==> src/rtl/seat_alloc_scheduler.sv <==
// Seat-allocation scheduler: round-robin arbitration of entry/exit gate
// requests, admission checks (person type, capacity, window, alarm), and
// commit of per-event present counts and the total admitted count.
//
// Ports:
//   Clock              system clock, all state on posedge
//   Clear              synchronous active-low reset
//   Start              one-cycle pulse, opens/reloads the admission window
//   Alarm              emergency alarm level
//   Req/Dir            per-gate request and direction (1 = entry, 0 = exit)
//   PType/Event        per-gate person type and event select, 2 bits each
//   Grant              one-hot completion pulse for the served gate
//   Accept/Reject      outcome pulses, coincident with Grant
//   RejCode            reject reason, valid while Reject = 1
//   PC_out             per-event present counts, event e at [e*CAP_W +: CAP_W]
//   TC_out/TC_Ovf      total admitted count and sticky saturation flag
//   Full               per-event PC == MAX_CAP
//   WindowOpen         admission window active
//   EA_LED             Alarm delayed by one cycle
//   Busy               transaction in progress (EVAL or RESP)
module seat_alloc_scheduler #(
  parameter int unsigned NUM_GATES = 4,
  parameter int unsigned CAP_W     = 4,
  parameter int unsigned MAX_CAP   = 15,
  parameter int unsigned TC_W      = 6,
  parameter int unsigned WINDOW    = 15
) (
  input  logic                   Clock,
  input  logic                   Clear,
  input  logic                   Start,
  input  logic                   Alarm,
  input  logic [NUM_GATES-1:0]   Req,
  input  logic [NUM_GATES-1:0]   Dir,
  input  logic [2*NUM_GATES-1:0] PType,
  input  logic [2*NUM_GATES-1:0] Event,
  output logic [NUM_GATES-1:0]   Grant,
  output logic                   Accept,
  output logic                   Reject,
  output logic [1:0]             RejCode,
  output logic [4*CAP_W-1:0]     PC_out,
  output logic [TC_W-1:0]        TC_out,
  output logic                   TC_Ovf,
  output logic [3:0]             Full,
  output logic                   WindowOpen,
  output logic                   EA_LED,
  output logic                   Busy
);

  localparam int unsigned GW = (NUM_GATES > 1) ? $clog2(NUM_GATES) : 1;
  localparam int unsigned TW = $clog2(WINDOW + 1);
  localparam logic [CAP_W-1:0] CAP_MAX = CAP_W'(MAX_CAP);
  localparam logic [TC_W-1:0]  TC_SAT  = {TC_W{1'b1}};

  localparam logic [1:0] RC_FULL_EMPTY = 2'b00;
  localparam logic [1:0] RC_CLOSED     = 2'b01;
  localparam logic [1:0] RC_ALARM      = 2'b10;
  localparam logic [1:0] RC_INVALID    = 2'b11;

  typedef enum logic [1:0] {IDLE, EVAL, RESP} state_t;

  state_t                  state_q;
  logic [GW-1:0]           rr_q, win_q;
  logic                    dir_q;
  logic [1:0]              ptype_q, ev_q;
  logic [TW-1:0]           timer_q, timer_d;
  logic                    win_open_q;
  logic [3:0][CAP_W-1:0]   pc_q, pc_d;
  logic [TC_W-1:0]         tc_q, tc_d;
  logic                    ovf_q, ovf_d;
  logic [3:0]              full_q, full_d;
  logic [NUM_GATES-1:0]    grant_q;
  logic                    acc_q, rej_q, ea_q, busy_q;
  logic [1:0]              code_q;

  // Round-robin pick: rotate requests so the pointer gate sits at bit 0
  logic [2*NUM_GATES-1:0]  req_dbl;
  logic [GW-1:0]           pick_c;
  logic                    found;
  logic                    dir_sel;
  logic [1:0]              ptype_sel, ev_sel;

  always_comb begin
    req_dbl   = {Req, Req} >> rr_q;
    found     = 1'b0;
    pick_c    = rr_q;
    dir_sel   = 1'b0;
    ptype_sel = 2'b00;
    ev_sel    = 2'b00;
    for (int i = 0; i < int'(NUM_GATES); i++) begin
      if (!found && req_dbl[i]) begin
        found  = 1'b1;
        pick_c = GW'((int'(rr_q) + i) % int'(NUM_GATES));
      end
    end
    for (int g = 0; g < int'(NUM_GATES); g++) begin
      if (GW'(g) == pick_c) begin
        dir_sel   = Dir[g];
        ptype_sel = PType[2*g +: 2];
        ev_sel    = Event[2*g +: 2];
      end
    end
  end

  // Admission decision on the latched request
  logic             is_att, is_staff, dec_acc;
  logic [1:0]       dec_code;
  logic [CAP_W-1:0] pc_sel;

  always_comb begin
    is_att   = (ptype_q == 2'b00);
    is_staff = (ptype_q == 2'b11);
    pc_sel   = pc_q[ev_q];
    dec_acc  = 1'b0;
    dec_code = RC_FULL_EMPTY;
    if (!(is_att || is_staff)) begin
      dec_code = RC_INVALID;
    end else if (dir_q) begin
      if (Alarm)                          dec_code = RC_ALARM;
      else if (!win_open_q)               dec_code = RC_CLOSED;
      // Staff do not occupy seats, so only attendees can hit FULL
      else if (is_att && pc_sel == CAP_MAX) dec_code = RC_FULL_EMPTY;
      else                                dec_acc  = 1'b1;
    end else begin
      if (is_att && pc_sel == '0) dec_code = RC_FULL_EMPTY;
      else                        dec_acc  = 1'b1;
    end
  end

  // Counter and window next-state; commits only on the EVAL exit edge
  always_comb begin
    pc_d  = pc_q;
    tc_d  = tc_q;
    ovf_d = ovf_q;
    if (state_q == EVAL && dec_acc) begin
      if (is_att) pc_d[ev_q] = dir_q ? pc_sel + CAP_W'(1) : pc_sel - CAP_W'(1);
      if (dir_q) begin
        if (tc_q == TC_SAT) ovf_d = 1'b1;
        else                tc_d  = tc_q + TC_W'(1);
      end
    end
    for (int e = 0; e < 4; e++) full_d[e] = (pc_d[e] == CAP_MAX);
    // Start wins over the final decrement
    if (Start)              timer_d = TW'(WINDOW);
    else if (timer_q != '0) timer_d = timer_q - TW'(1);
    else                    timer_d = timer_q;
  end

  // FSM, counters and registered outputs
  always_ff @(posedge Clock) begin
    if (!Clear) begin
      state_q    <= IDLE;
      rr_q       <= '0;
      win_q      <= '0;
      dir_q      <= 1'b0;
      ptype_q    <= 2'b00;
      ev_q       <= 2'b00;
      timer_q    <= '0;
      win_open_q <= 1'b0;
      pc_q       <= '0;
      tc_q       <= '0;
      ovf_q      <= 1'b0;
      full_q     <= '0;
      grant_q    <= '0;
      acc_q      <= 1'b0;
      rej_q      <= 1'b0;
      code_q     <= 2'b00;
      ea_q       <= 1'b0;
      busy_q     <= 1'b0;
    end else begin
      ea_q       <= Alarm;
      timer_q    <= timer_d;
      win_open_q <= (timer_d != '0);
      pc_q       <= pc_d;
      tc_q       <= tc_d;
      ovf_q      <= ovf_d;
      full_q     <= full_d;
      grant_q    <= '0;
      acc_q      <= 1'b0;
      rej_q      <= 1'b0;
      code_q     <= 2'b00;
      case (state_q)
        IDLE: begin
          if (|Req) begin
            win_q   <= pick_c;
            dir_q   <= dir_sel;
            ptype_q <= ptype_sel;
            ev_q    <= ev_sel;
            busy_q  <= 1'b1;
            state_q <= EVAL;
          end
        end
        EVAL: begin
          grant_q <= NUM_GATES'(1) << win_q;
          acc_q   <= dec_acc;
          rej_q   <= !dec_acc;
          code_q  <= dec_acc ? 2'b00 : dec_code;
          state_q <= RESP;
        end
        RESP: begin
          rr_q    <= (win_q == GW'(NUM_GATES - 1)) ? '0 : win_q + GW'(1);
          busy_q  <= 1'b0;
          state_q <= IDLE;
        end
        default: begin
          busy_q  <= 1'b0;
          state_q <= IDLE;
        end
      endcase
    end
  end

  assign Grant      = grant_q;
  assign Accept     = acc_q;
  assign Reject     = rej_q;
  assign RejCode    = code_q;
  assign PC_out     = pc_q;
  assign TC_out     = tc_q;
  assign TC_Ovf     = ovf_q;
  assign Full       = full_q;
  assign WindowOpen = win_open_q;
  assign EA_LED     = ea_q;
  assign Busy       = busy_q;

endmodule

==> config.mk <==
export PLATFORM = ihp-sg13g2
export DESIGN_NAME = seat_alloc_scheduler
export DESIGN_NICKNAME = d
export VERILOG_FILES = /design/src/rtl/seat_alloc_scheduler.sv
export SDC_FILE = /design/constraint.sdc
export NUM_CORES = 1
export LEC_CHECK = 0
export ABC_AREA = 1
export BUFFER_PORTS_ARGS = -buffer_cell sg13g2_buf_1
export CAP_MARGIN = 20
export CORE_MARGIN = 20
export CORE_UTILIZATION = 50
export DETAILED_ROUTE_END_ITERATION = 16
export PLACE_DENSITY = 0.83
export SYNTH_ARGS = -nofsm -noshare
export SYNTH_HDL_FRONTEND = slang
export SYNTH_SLANG_ARGS = --single-unit
==> constraint.sdc <==
create_clock -name Clock -period 1.7 [get_ports Clock]
set_clock_uncertainty 0.2 [all_clocks]
set_input_delay 0.51 -clock Clock [delete_from_list [all_inputs] [get_ports Clock]]
set_output_delay 0.51 -clock Clock [all_outputs]
set_load 0.01 [all_outputs]
==> flow_metrics.tcl, run 1 <==
set metrics [dict create \
    grt_max_degree 9 \
    r2r_slack_ns -0.17 \
    synthCells 381 \
    io_pins 66 \
    drc 0 \
    powerDensity_nw_per_um2 394 \
    tightest_slew_ns 0.234 \
    place_hpwl_mm 8.84 \
    die_x_um 144 \
    cp_common_cell "nand2_2" \
    drv_fanout 0 \
    power.total_mw 2.90 \
    clock_tree.root_cell "buf_4" \
    drv_cap 0 \
    post-synth-top-count-cell "nand2_1" \
    status "finished with violations" \
    synth.area.mux_share_pct 0 \
    num_antenna_cells 0 \
    drtIter0Drc 235 \
    drv_slew 0 \
    grtUsageTotal_pct 7.32 \
    areaGrowthSynthToFinish_pct 36.0 \
    peakVddDrop_mv 5.02 \
    violations "negative setup slack" \
    min-delay-path-class "register to register" \
    clk_pin_slew_ns 0.05 \
    yosys_most_used_dff "dfrbpq_1" \
    synthXorXnorAreaFrac_pct 1.88 \
    critical_path.cell_chain "inv_4 > nor2_2 > nand2_2 > nand2_2 > nor2_2 > nor2b_2 > nand2_2 > nand2_2 > nand2_2 > nand3_1 > nor2b_2 > buf_8 > nand2_2 > nand2_2 > nand3_1 > buf_1 > inv_1" \
    synth_common_cells "nand2_1 (77), dfrbpq_1 (53), nand3_1 (45)" \
    cts_tree "built" \
    power_leakage_nw 218 \
    endpoint_kind "register" \
    clk_latency_ns 0.23 \
    slowest_delay_ns 0.26 \
    gp_congestion 0.513 \
    synth_cell_type_count 24 \
    firstDrtPassIters 4 \
    portBuffers 65 \
    synth_compound_area_share_pct 9.54 \
    yosys.area.top_type "dfrbpq_1" \
    ys_warn_count 1 \
    cts_buffers 9 \
    num_rows 26 \
    setup_viol 30 \
    preCtsSetupSlack_ns -0.402 \
    dieHeight_um 144 \
    clockBufferDepth 2 \
    fmax_mhz 534 \
    ys_seq_area_share_pct 47.9 \
    finalCriticalPeriod_ns 1.87 \
    die-area_um2 20800 \
    dp_cells 558 \
    setup_ws_ns -0.173 \
    synth_top_area_share_pct 47.9 \
    synthesis.area_um2 5420 \
    grt_pass1_wl_mm 17.7 \
    nNetsFinal 616 \
    synth-simple-area-share_pct 33.2 \
    ctsHoldBuffers 0 \
    crit_fanout 8 \
    critPathKind "register to register" \
    cp-start-kind "register" \
    taps 0 \
    ys_ff_latch 53 \
    wire_per_inst_um 20.4 \
    timing.final.crit_share_pct 110 \
    hold_viol 0 \
    cpMaxStageDelayCell "dfrbpq_2" \
    via_count 3068 \
    core-area_um2 10200 \
    htreeDepth 3 \
    grt_pass1_vias 2906 \
    nFillCells 488 \
    stdcell_count 593 \
    multiInputGateArea_um2 2650 \
    start_util_pct 53.2 \
    ant_nets 0 \
    syn_area_per_cell_um2 14.2 \
    seq_area_um2 2600 \
    slew_headroom_pct 90.7 \
    crit_required_ns 1.62 \
    cp.arrival_ns 1.79 \
    viasPerCell 5.17 \
    layout-drive-gt1-share_pct 21.4 \
    rsz0062_at_grt "yes" \
    finalSetupTns_ns -2.99 \
    synth.area.top_cells "dfrbpq_1 (48%), nand2_1 (10%), nand3_1 (7.5%)" \
    antenna_found_initial 0 \
    overflow 0 \
    routed_wl_mm 12.1 \
    cts.sinks 53 \
    hold_slack_ns 0.110 \
    synth_comb_area_leader "simple AND/OR/NAND/NOR gates" \
]
-- placed cells by master (no fill, tap or decap), drive strengths merged --
cell    count
nand3b      2
nor2       33
tiehi      53
nand2      92
and2        1
nand3      45
xnor2       6
nor4        1
nor2b      13
o21ai      23
inv        46
nand2b      9
buf       167
dfrbpq     53
nor3       14
xor2        1
a21oi      34
-- layer usage --
layer / wire length, µm / GRT usage, % / vias up
Metal4: 569 / 0.0220 / 2
Metal3: 4450 / 9.91 / 98
Metal2: 7030 / 20.7 / 1329
Metal5: 16 / 0 / -
Metal1: - / - / 1639
-- layout make-up --
class,count,share of cell area (%)
inverters,43,3.62
repair buffers,154,17.5
clock buffers,13,2.17
flip-flops and latches,53,35.3
clock inverters,3,0.222
multi-input cells,274,36.0
tie cells,53,5.22
-- critical path, delay by kind of cell (launching register included) --
kind | cells | cell delay, ns
and+or+nand+nor | 13 | 0.99
buffers and inverters | 4 | 0.31
DFF | 1 | 0.26
-- sequential cells by signal, summed over array words and instances (netlist names), 4 cells and up --
| signal | flops |
|---|---|
| PC_out | 16 |
| TC_out | 6 |
| Full | 4 |
| Grant | 4 |
| timer_q | 4 |
-- power breakdown --
part | switching [mW] | internal (mW)
combinational | 0.335 | 0.244
clock | 0.283 | 0.227
sequential | 0.0438 | 1.77
total | 0.662 | 2.24
-- kinds of logic after synthesis --
logic type	Yosys count
and+or+nand+nor	210
other	1
xor gates and xnor gates	7
AOI/OAI and AO/OA	57
DFF	53
buffers and inverters	53
-- final timing paths --
kind / start / end / depth (start not counted)
worst min register to register: TC_out[1] / TC_out[1] / 2
worst max-delay path: ev_q[1] / PC_out[1] / 17
worst max register to register: ev_q[1] / PC_out[1] / 17
worst min-delay path: TC_out[1] / TC_out[1] / 2
-- through the flow --
stage | util [%] | instance area (µm²)
global placement | 65.5 | 6680
floorplan | - | 5820
finish | 72.3 | 7370
detailed placement | 65.5 | 6680
CTS | 69.3 | 7060
global route | 72.3 | 7370
-- what timing repair did --
item                       CTS  global route
setup buffers               11            10
pin swaps                   19            23
gates resized for setup     25            64
cloned                       0             0
setup endpoints to repair   32            34
Power figures use the tool's default switching activity.
==> run 2, diff against run 1 <==
==> constraint.sdc (replaced) <==
create_clock -name Clock -period 1.7 [get_ports Clock]
set_clock_uncertainty 0.2 [all_clocks]
set_input_delay 0.51 -clock Clock [delete_from_list [all_inputs] [get_ports Clock]]
set_output_delay 0.51 -clock Clock [all_outputs]
set_load 0.05 [all_outputs]
==> run 2 against run 1 <==
Net effect:
- the run still ends with negative setup slack unresolved
- cell area is 2.2% higher
- hold slack lost 0.00064 ns
- flip-flop and latch count did not move
- register-to-register slack got worse by 0.04 ns
- final cell count increased by 2.0%
- critical path type unchanged
- largest cell class unchanged
==> flow_metrics.tcl, run 2 (synthesis gave the netlist of run 1 again) <==
set metrics [dict create \
    drv_fanout 0 \
    viasPerCell 5.31 \
    post-route-util_pct 73.9 \
    ant_nets 0 \
    hold_viol 0 \
    cts_tree "built" \
    timing.final.crit_share_pct 113 \
    crit_fanout 7 \
    taps 0 \
    cts.sinks 53 \
    tightest_slew_ns 0.236 \
    finalCriticalPeriod_ns 1.91 \
    drv_cap 0 \
    stdcell_count 605 \
    grtUsageTotal_pct 7.97 \
    clk_pin_slew_ns 0.05 \
    crit_required_ns 1.62 \
    setup_viol 32 \
    start_util_pct 53.2 \
    num_antenna_cells 0 \
    dieHeight_um 144 \
    critPathKind "register to register" \
    preCtsSetupSlack_ns -0.422 \
    metal4_length_um 705 \
    drc 0 \
    grt_max_degree 9 \
    via_count 3215 \
    hold_slack_ns 0.109 \
    portBuffers 65 \
    final_cell_area_um2 7530 \
    wire_per_inst_um 20.8 \
    gp_congestion 0.510 \
    finalSetupTns_ns -4.25 \
    min-delay-path-class "register to register" \
    dpl_cell_area_um2 6670 \
    place_hpwl_mm 9.23 \
    areaGrowthSynthToFinish_pct 39.0 \
    violations "negative setup slack" \
    routed_wl_mm 12.6 \
    status "finished with violations" \
    die_x_um 144 \
    fmax_mhz 522 \
    nNetsFinal 628 \
    peakVddDrop_mv 5.40 \
    layout-drive-gt1-share_pct 21.2 \
    largest_reg_flops 16 \
    endpoint_kind "register" \
    powerDensity_nw_per_um2 393 \
    final_cell_mix "buf_1 (143), tiehi (53), nand2_1 (51)" \
    power_leakage_nw 215 \
    io_pins 66 \
    firstDrtPassIters 4 \
    clockBufferDepth 2 \
    overflow 0 \
    rsz0062_at_grt "yes" \
    cp.arrival_ns 1.83 \
    core-area_um2 10200 \
    antenna_found_initial 0 \
    num_rows 26 \
    htreeDepth 3 \
    wirelength_metal2_mm 7.34 \
    layout_commonest_cell "buf_1" \
    drv_slew 0 \
    clk_latency_ns 0.24 \
    power.total_mw 2.96 \
    cp-start-kind "register" \
    drtIter0Drc 235 \
    grt_pass1_wl_mm 19.3 \
    wl_metal3_mm 4.53 \
    die-area_um2 20800 \
    grt_pass1_vias 3017 \
    clock_tree.root_cell "buf_4" \
    setup_ws_ns -0.214 \
    cts_buffers 9 \
    slew_headroom_pct 90.6 \
    dp_cells 557 \
]
## run 2: cell types whose count changed in the layout (fill, tap and decap cells not counted), moves of 2 or more
| cell | change |
|---|---|
| nor3_1 | -2 |
| nand2_1 | +3 |
| nand2_2 | -3 |
| nor3_2 | +2 |
| buf_2 | -3 |
| buf_1 | +12 |
## run 2: report_power, final
| part | switching [mW] | internal, mW |
|---|---|---|
| clock | 0.282 | 0.227 |
| combinational | 0.380 | 0.256 |
| sequential | 0.0465 | 1.77 |
| total | 0.709 | 2.25 |
## run 2: worst max-delay path, cell delays in order (launching register included)
cell and delay (ns):
dfrbpq_2 0.26, inv_4 0.04, buf_2 0.08, nand3_1 0.06, nand2_2 0.07, nor2_2 0.09
nor2_1 0.06, nand3_1 0.04, nand2_1 0.06, nand2_2 0.04, nand3_1 0.12, nor2b_2 0.14
buf_8 0.12, nand2_2 0.09, nand2b_1 0.07, o21ai_1 0.09, buf_1 0.10, nor2_1 0.05
## run 2: cell type report
cell class / instances / area [µm²]
Fill cell: 459 / 2660
Multi-Input combinational cell: 274 / 2660
Sequential cell: 53 / 2600
Timing Repair Buffer: 166 / 1430
Tie cell: 53 / 385
Inverter: 43 / 276
Clock buffer: 13 / 160
Clock inverter: 3 / 16.3
## run 2: final timing paths
kind	start	endpoint	slack, ns	cells past startpoint
max	ev_q[1]	PC_out[12]	-0.21	17
min	TC_out[1]	TC_out[1]	0.11	2
max reg2reg	ev_q[1]	PC_out[12]	-0.21	17
min reg2reg	TC_out[1]	TC_out[1]	0.11	2
## run 2: timing repair
action	CTS	global route
setup endpoints to repair	32	34
resized for setup	44	45
setup buffers	19	16
pin swaps	27	24
hold buffers	0	0
## run 2: per-layer routing
metal   up-vias  part of all wire (%)  GRT usage (%)
Metal1     1665                     -              -
Metal2     1410                    58           23.1
Metal3      136                    36           10.3
Metal4        4                   5.6          0.198
Metal5        -                  0.25              0
==> run 3, diff against run 2 <==
--- a/config.mk
+++ b/config.mk
@@ -9,9 +9,10 @@
 export BUFFER_PORTS_ARGS = -buffer_cell sg13g2_buf_1
 export CAP_MARGIN = 20
 export CORE_MARGIN = 20
-export CORE_UTILIZATION = 50
+export CORE_UTILIZATION = 55
 export DETAILED_ROUTE_END_ITERATION = 16
-export PLACE_DENSITY = 0.83
+export PLACE_DENSITY = 0.86
+export SETUP_SLACK_MARGIN = 0.15
 export SYNTH_ARGS = -nofsm -noshare
 export SYNTH_HDL_FRONTEND = slang
 export SYNTH_SLANG_ARGS = --single-unit
==> constraint.sdc (replaced) <==
create_clock -name Clock -period 1.85 [get_ports Clock]
set_clock_uncertainty 0.2 [all_clocks]
set_input_delay 0.555 -clock Clock [delete_from_list [all_inputs] [get_ports Clock]]
set_output_delay 0.555 -clock Clock [all_outputs]
set_load 0.05 [all_outputs]
==> run 3 against run 2 <==
Net effect:
- the flow still finishes with violations (negative setup slack)
- core utilization grew 5.1 points
- sequential share of layout area grew 0.69 points
- highest routed layer is now Metal4
- via count shrank 4.5%
- non-clock buffer count shrank 23
==> flow_metrics.tcl, run 3 (synthesis gave the netlist of run 1 again) <==
set metrics [dict create \
    nFillCells 374 \
    place_hpwl_mm 8.89 \
    cp-start-kind "input port" \
    num_antenna_cells 0 \
    comb_power_share_pct 21.7 \
    p_clk_share_pct 17.0 \
    clockBufferDepth 2 \
    finalCriticalPeriod_ns 1.97 \
    grt_pass1_wl_mm 17.6 \
    violations "negative setup slack" \
    setup_viol 7 \
    preCtsSetupSlack_ns -0.256 \
    finalSetupTns_ns -0.525 \
    via_count 3069 \
    peakVddDrop_mv 5.16 \
    start_util_pct 58.0 \
    grt_pass1_vias 2816 \
    min-delay-path-class "register to register" \
    cts.sinks 53 \
    critPathTopFamily "simple AND/OR/NAND/NOR gates" \
    clk_latency_ns 0.23 \
    powerDensity_nw_per_um2 369 \
    drv_slew 0 \
    cp_common_cell "nand2_2" \
    slowest_delay_ns 0.20 \
    clock_tree.root_cell "buf_4" \
    cpMaxStageDelayCell "o21ai_1" \
    dp_cells 534 \
    setup_ws_ns -0.116 \
    ctsHoldBuffers 0 \
    power.total_mw 2.72 \
    overflow 0 \
    path_buf_inv 5 \
    critical_path.cell_chain "buf_16 > inv_8 > nand2_1 > o21ai_1 > buf_1 > a21oi_2 > inv_2 > nand2_2 > o21ai_1 > nand2_2 > nand2_2 > nand2_2 > buf_1 > nand3_1 > nand3_1 > nor2b_1 > nor2_1" \
    cts_tree "built" \
    clk_pin_slew_ns 0.05 \
    gp_congestion 0.491 \
    core-area_um2 9340 \
    grt_max_degree 9 \
    multiInputGateArea_um2 2670 \
    taps 0 \
    wire_per_inst_um 20.7 \
    hold_slack_ns 0.113 \
    p_int_mw 2.08 \
    dieHeight_um 139 \
    grtUsageTotal_pct 7.92 \
    htreeDepth 3 \
    slew_headroom_pct 90.6 \
    hold_viol 0 \
    final_cell_mix "buf_1 (123), tiehi (53), dfrbpq_1 (50)" \
    portBuffers 65 \
    dpl_cell_area_um2 6510 \
    firstDrtPassIters 4 \
    cp.arrival_ns 1.88 \
    layout-drive-gt1-share_pct 22.2 \
    post-route-util_pct 79.0 \
    viasPerCell 5.27 \
    num_rows 25 \
    seq_area_um2 2600 \
    stdcell_count 582 \
    endpoint_kind "register" \
    die_x_um 139 \
    ant_nets 0 \
    nNetsFinal 605 \
    fmax_mhz 509 \
    rsz0062_at_grt "yes" \
    crit_fanout 7 \
    areaGrowthSynthToFinish_pct 36.3 \
    cts_buffers 9 \
    layout_commonest_cell "buf_1" \
    drv_cap 0 \
    timing.final.crit_share_pct 106 \
    crit_required_ns 1.77 \
    status "finished with violations" \
    antenna_found_initial 0 \
    drc 0 \
    power_leakage_nw 175 \
    drtIter0Drc 213 \
    seqPwrFrac_pct 61.4 \
    die-area_um2 19400 \
    netSwitchingPower_mw 0.643 \
    routed_wl_mm 12.0 \
    io_pins 66 \
    drv_fanout 0 \
    tightest_slew_ns 0.235 \
    critPathKind "input port to register" \
    largest_reg_flops 16 \
    final_cell_area_um2 7380 \
    p_sw_share_pct 23.6 \
]
## run 3: cell types whose count changed in the layout (fill, tap and decap cells not counted), moves of 2 or more
cell     previous run  this run
nor3_1              6         8
nor3_2              8         6
nand2_1            51        46
buf_2              18        13
buf_1             143       123
nand2_2            41        46
buf_8               4         8
## run 3: layer usage
| metal | vias up | GRT usage [%] | wire length [µm] |
|---|---|---|---|
| Metal1 | 1614 | - | - |
| Metal2 | 1317 | 23.0 | 7050 |
| Metal3 | 138 | 10.3 | 4280 |
| Metal4 | 0 | 0.120 | 696 |
| Metal5 | - | 0 | 0 |
## run 3: final timing paths
check             startpoint        end  slack (ns)  depth (start not counted)
setup / recovery      Req[3]    ev_q[0]       -0.12                         17
setup reg to reg     rr_q[0]    ev_q[0]       -0.08                         15
hold / removal     TC_out[3]  TC_out[3]        0.11                          2
hold reg to reg    TC_out[3]  TC_out[3]        0.11                          2
## run 3: power groups by stage
stage / logic, mW / clock network (mW) / registers (mW)
after floorplan: 0.310 / 0 / 1.71
after global placement: 0.433 / 0 / 1.69
after detailed placement: 0.453 / 0 / 1.69
after CTS: 0.497 / 0.469 / 1.67
after global routing: 0.641 / 0.514 / 1.67
final: 0.590 / 0.462 / 1.67
## run 3: layout make-up
class	count	share of cell area (%)
tie cells	53	5.21
clock buffers	13	2.16
repair buffers	143	17.3
multi-input cells	274	36.2
clock inverters	3	0.221
flip-flops and latches	53	35.2
inverters	43	3.74
## run 3: tightest hold or removal path, stage by stage (launching register included)
cell and delay, ns:
dfrbpq_1 0.21, a21oi_2 0.05, nor3_2 0.03
## run 3: repair_timing
item,CTS,global route
resized for setup,27,71
cloned,0,0
setup endpoints to repair,33,34
setup buffers,8,24
pin swaps,19,36
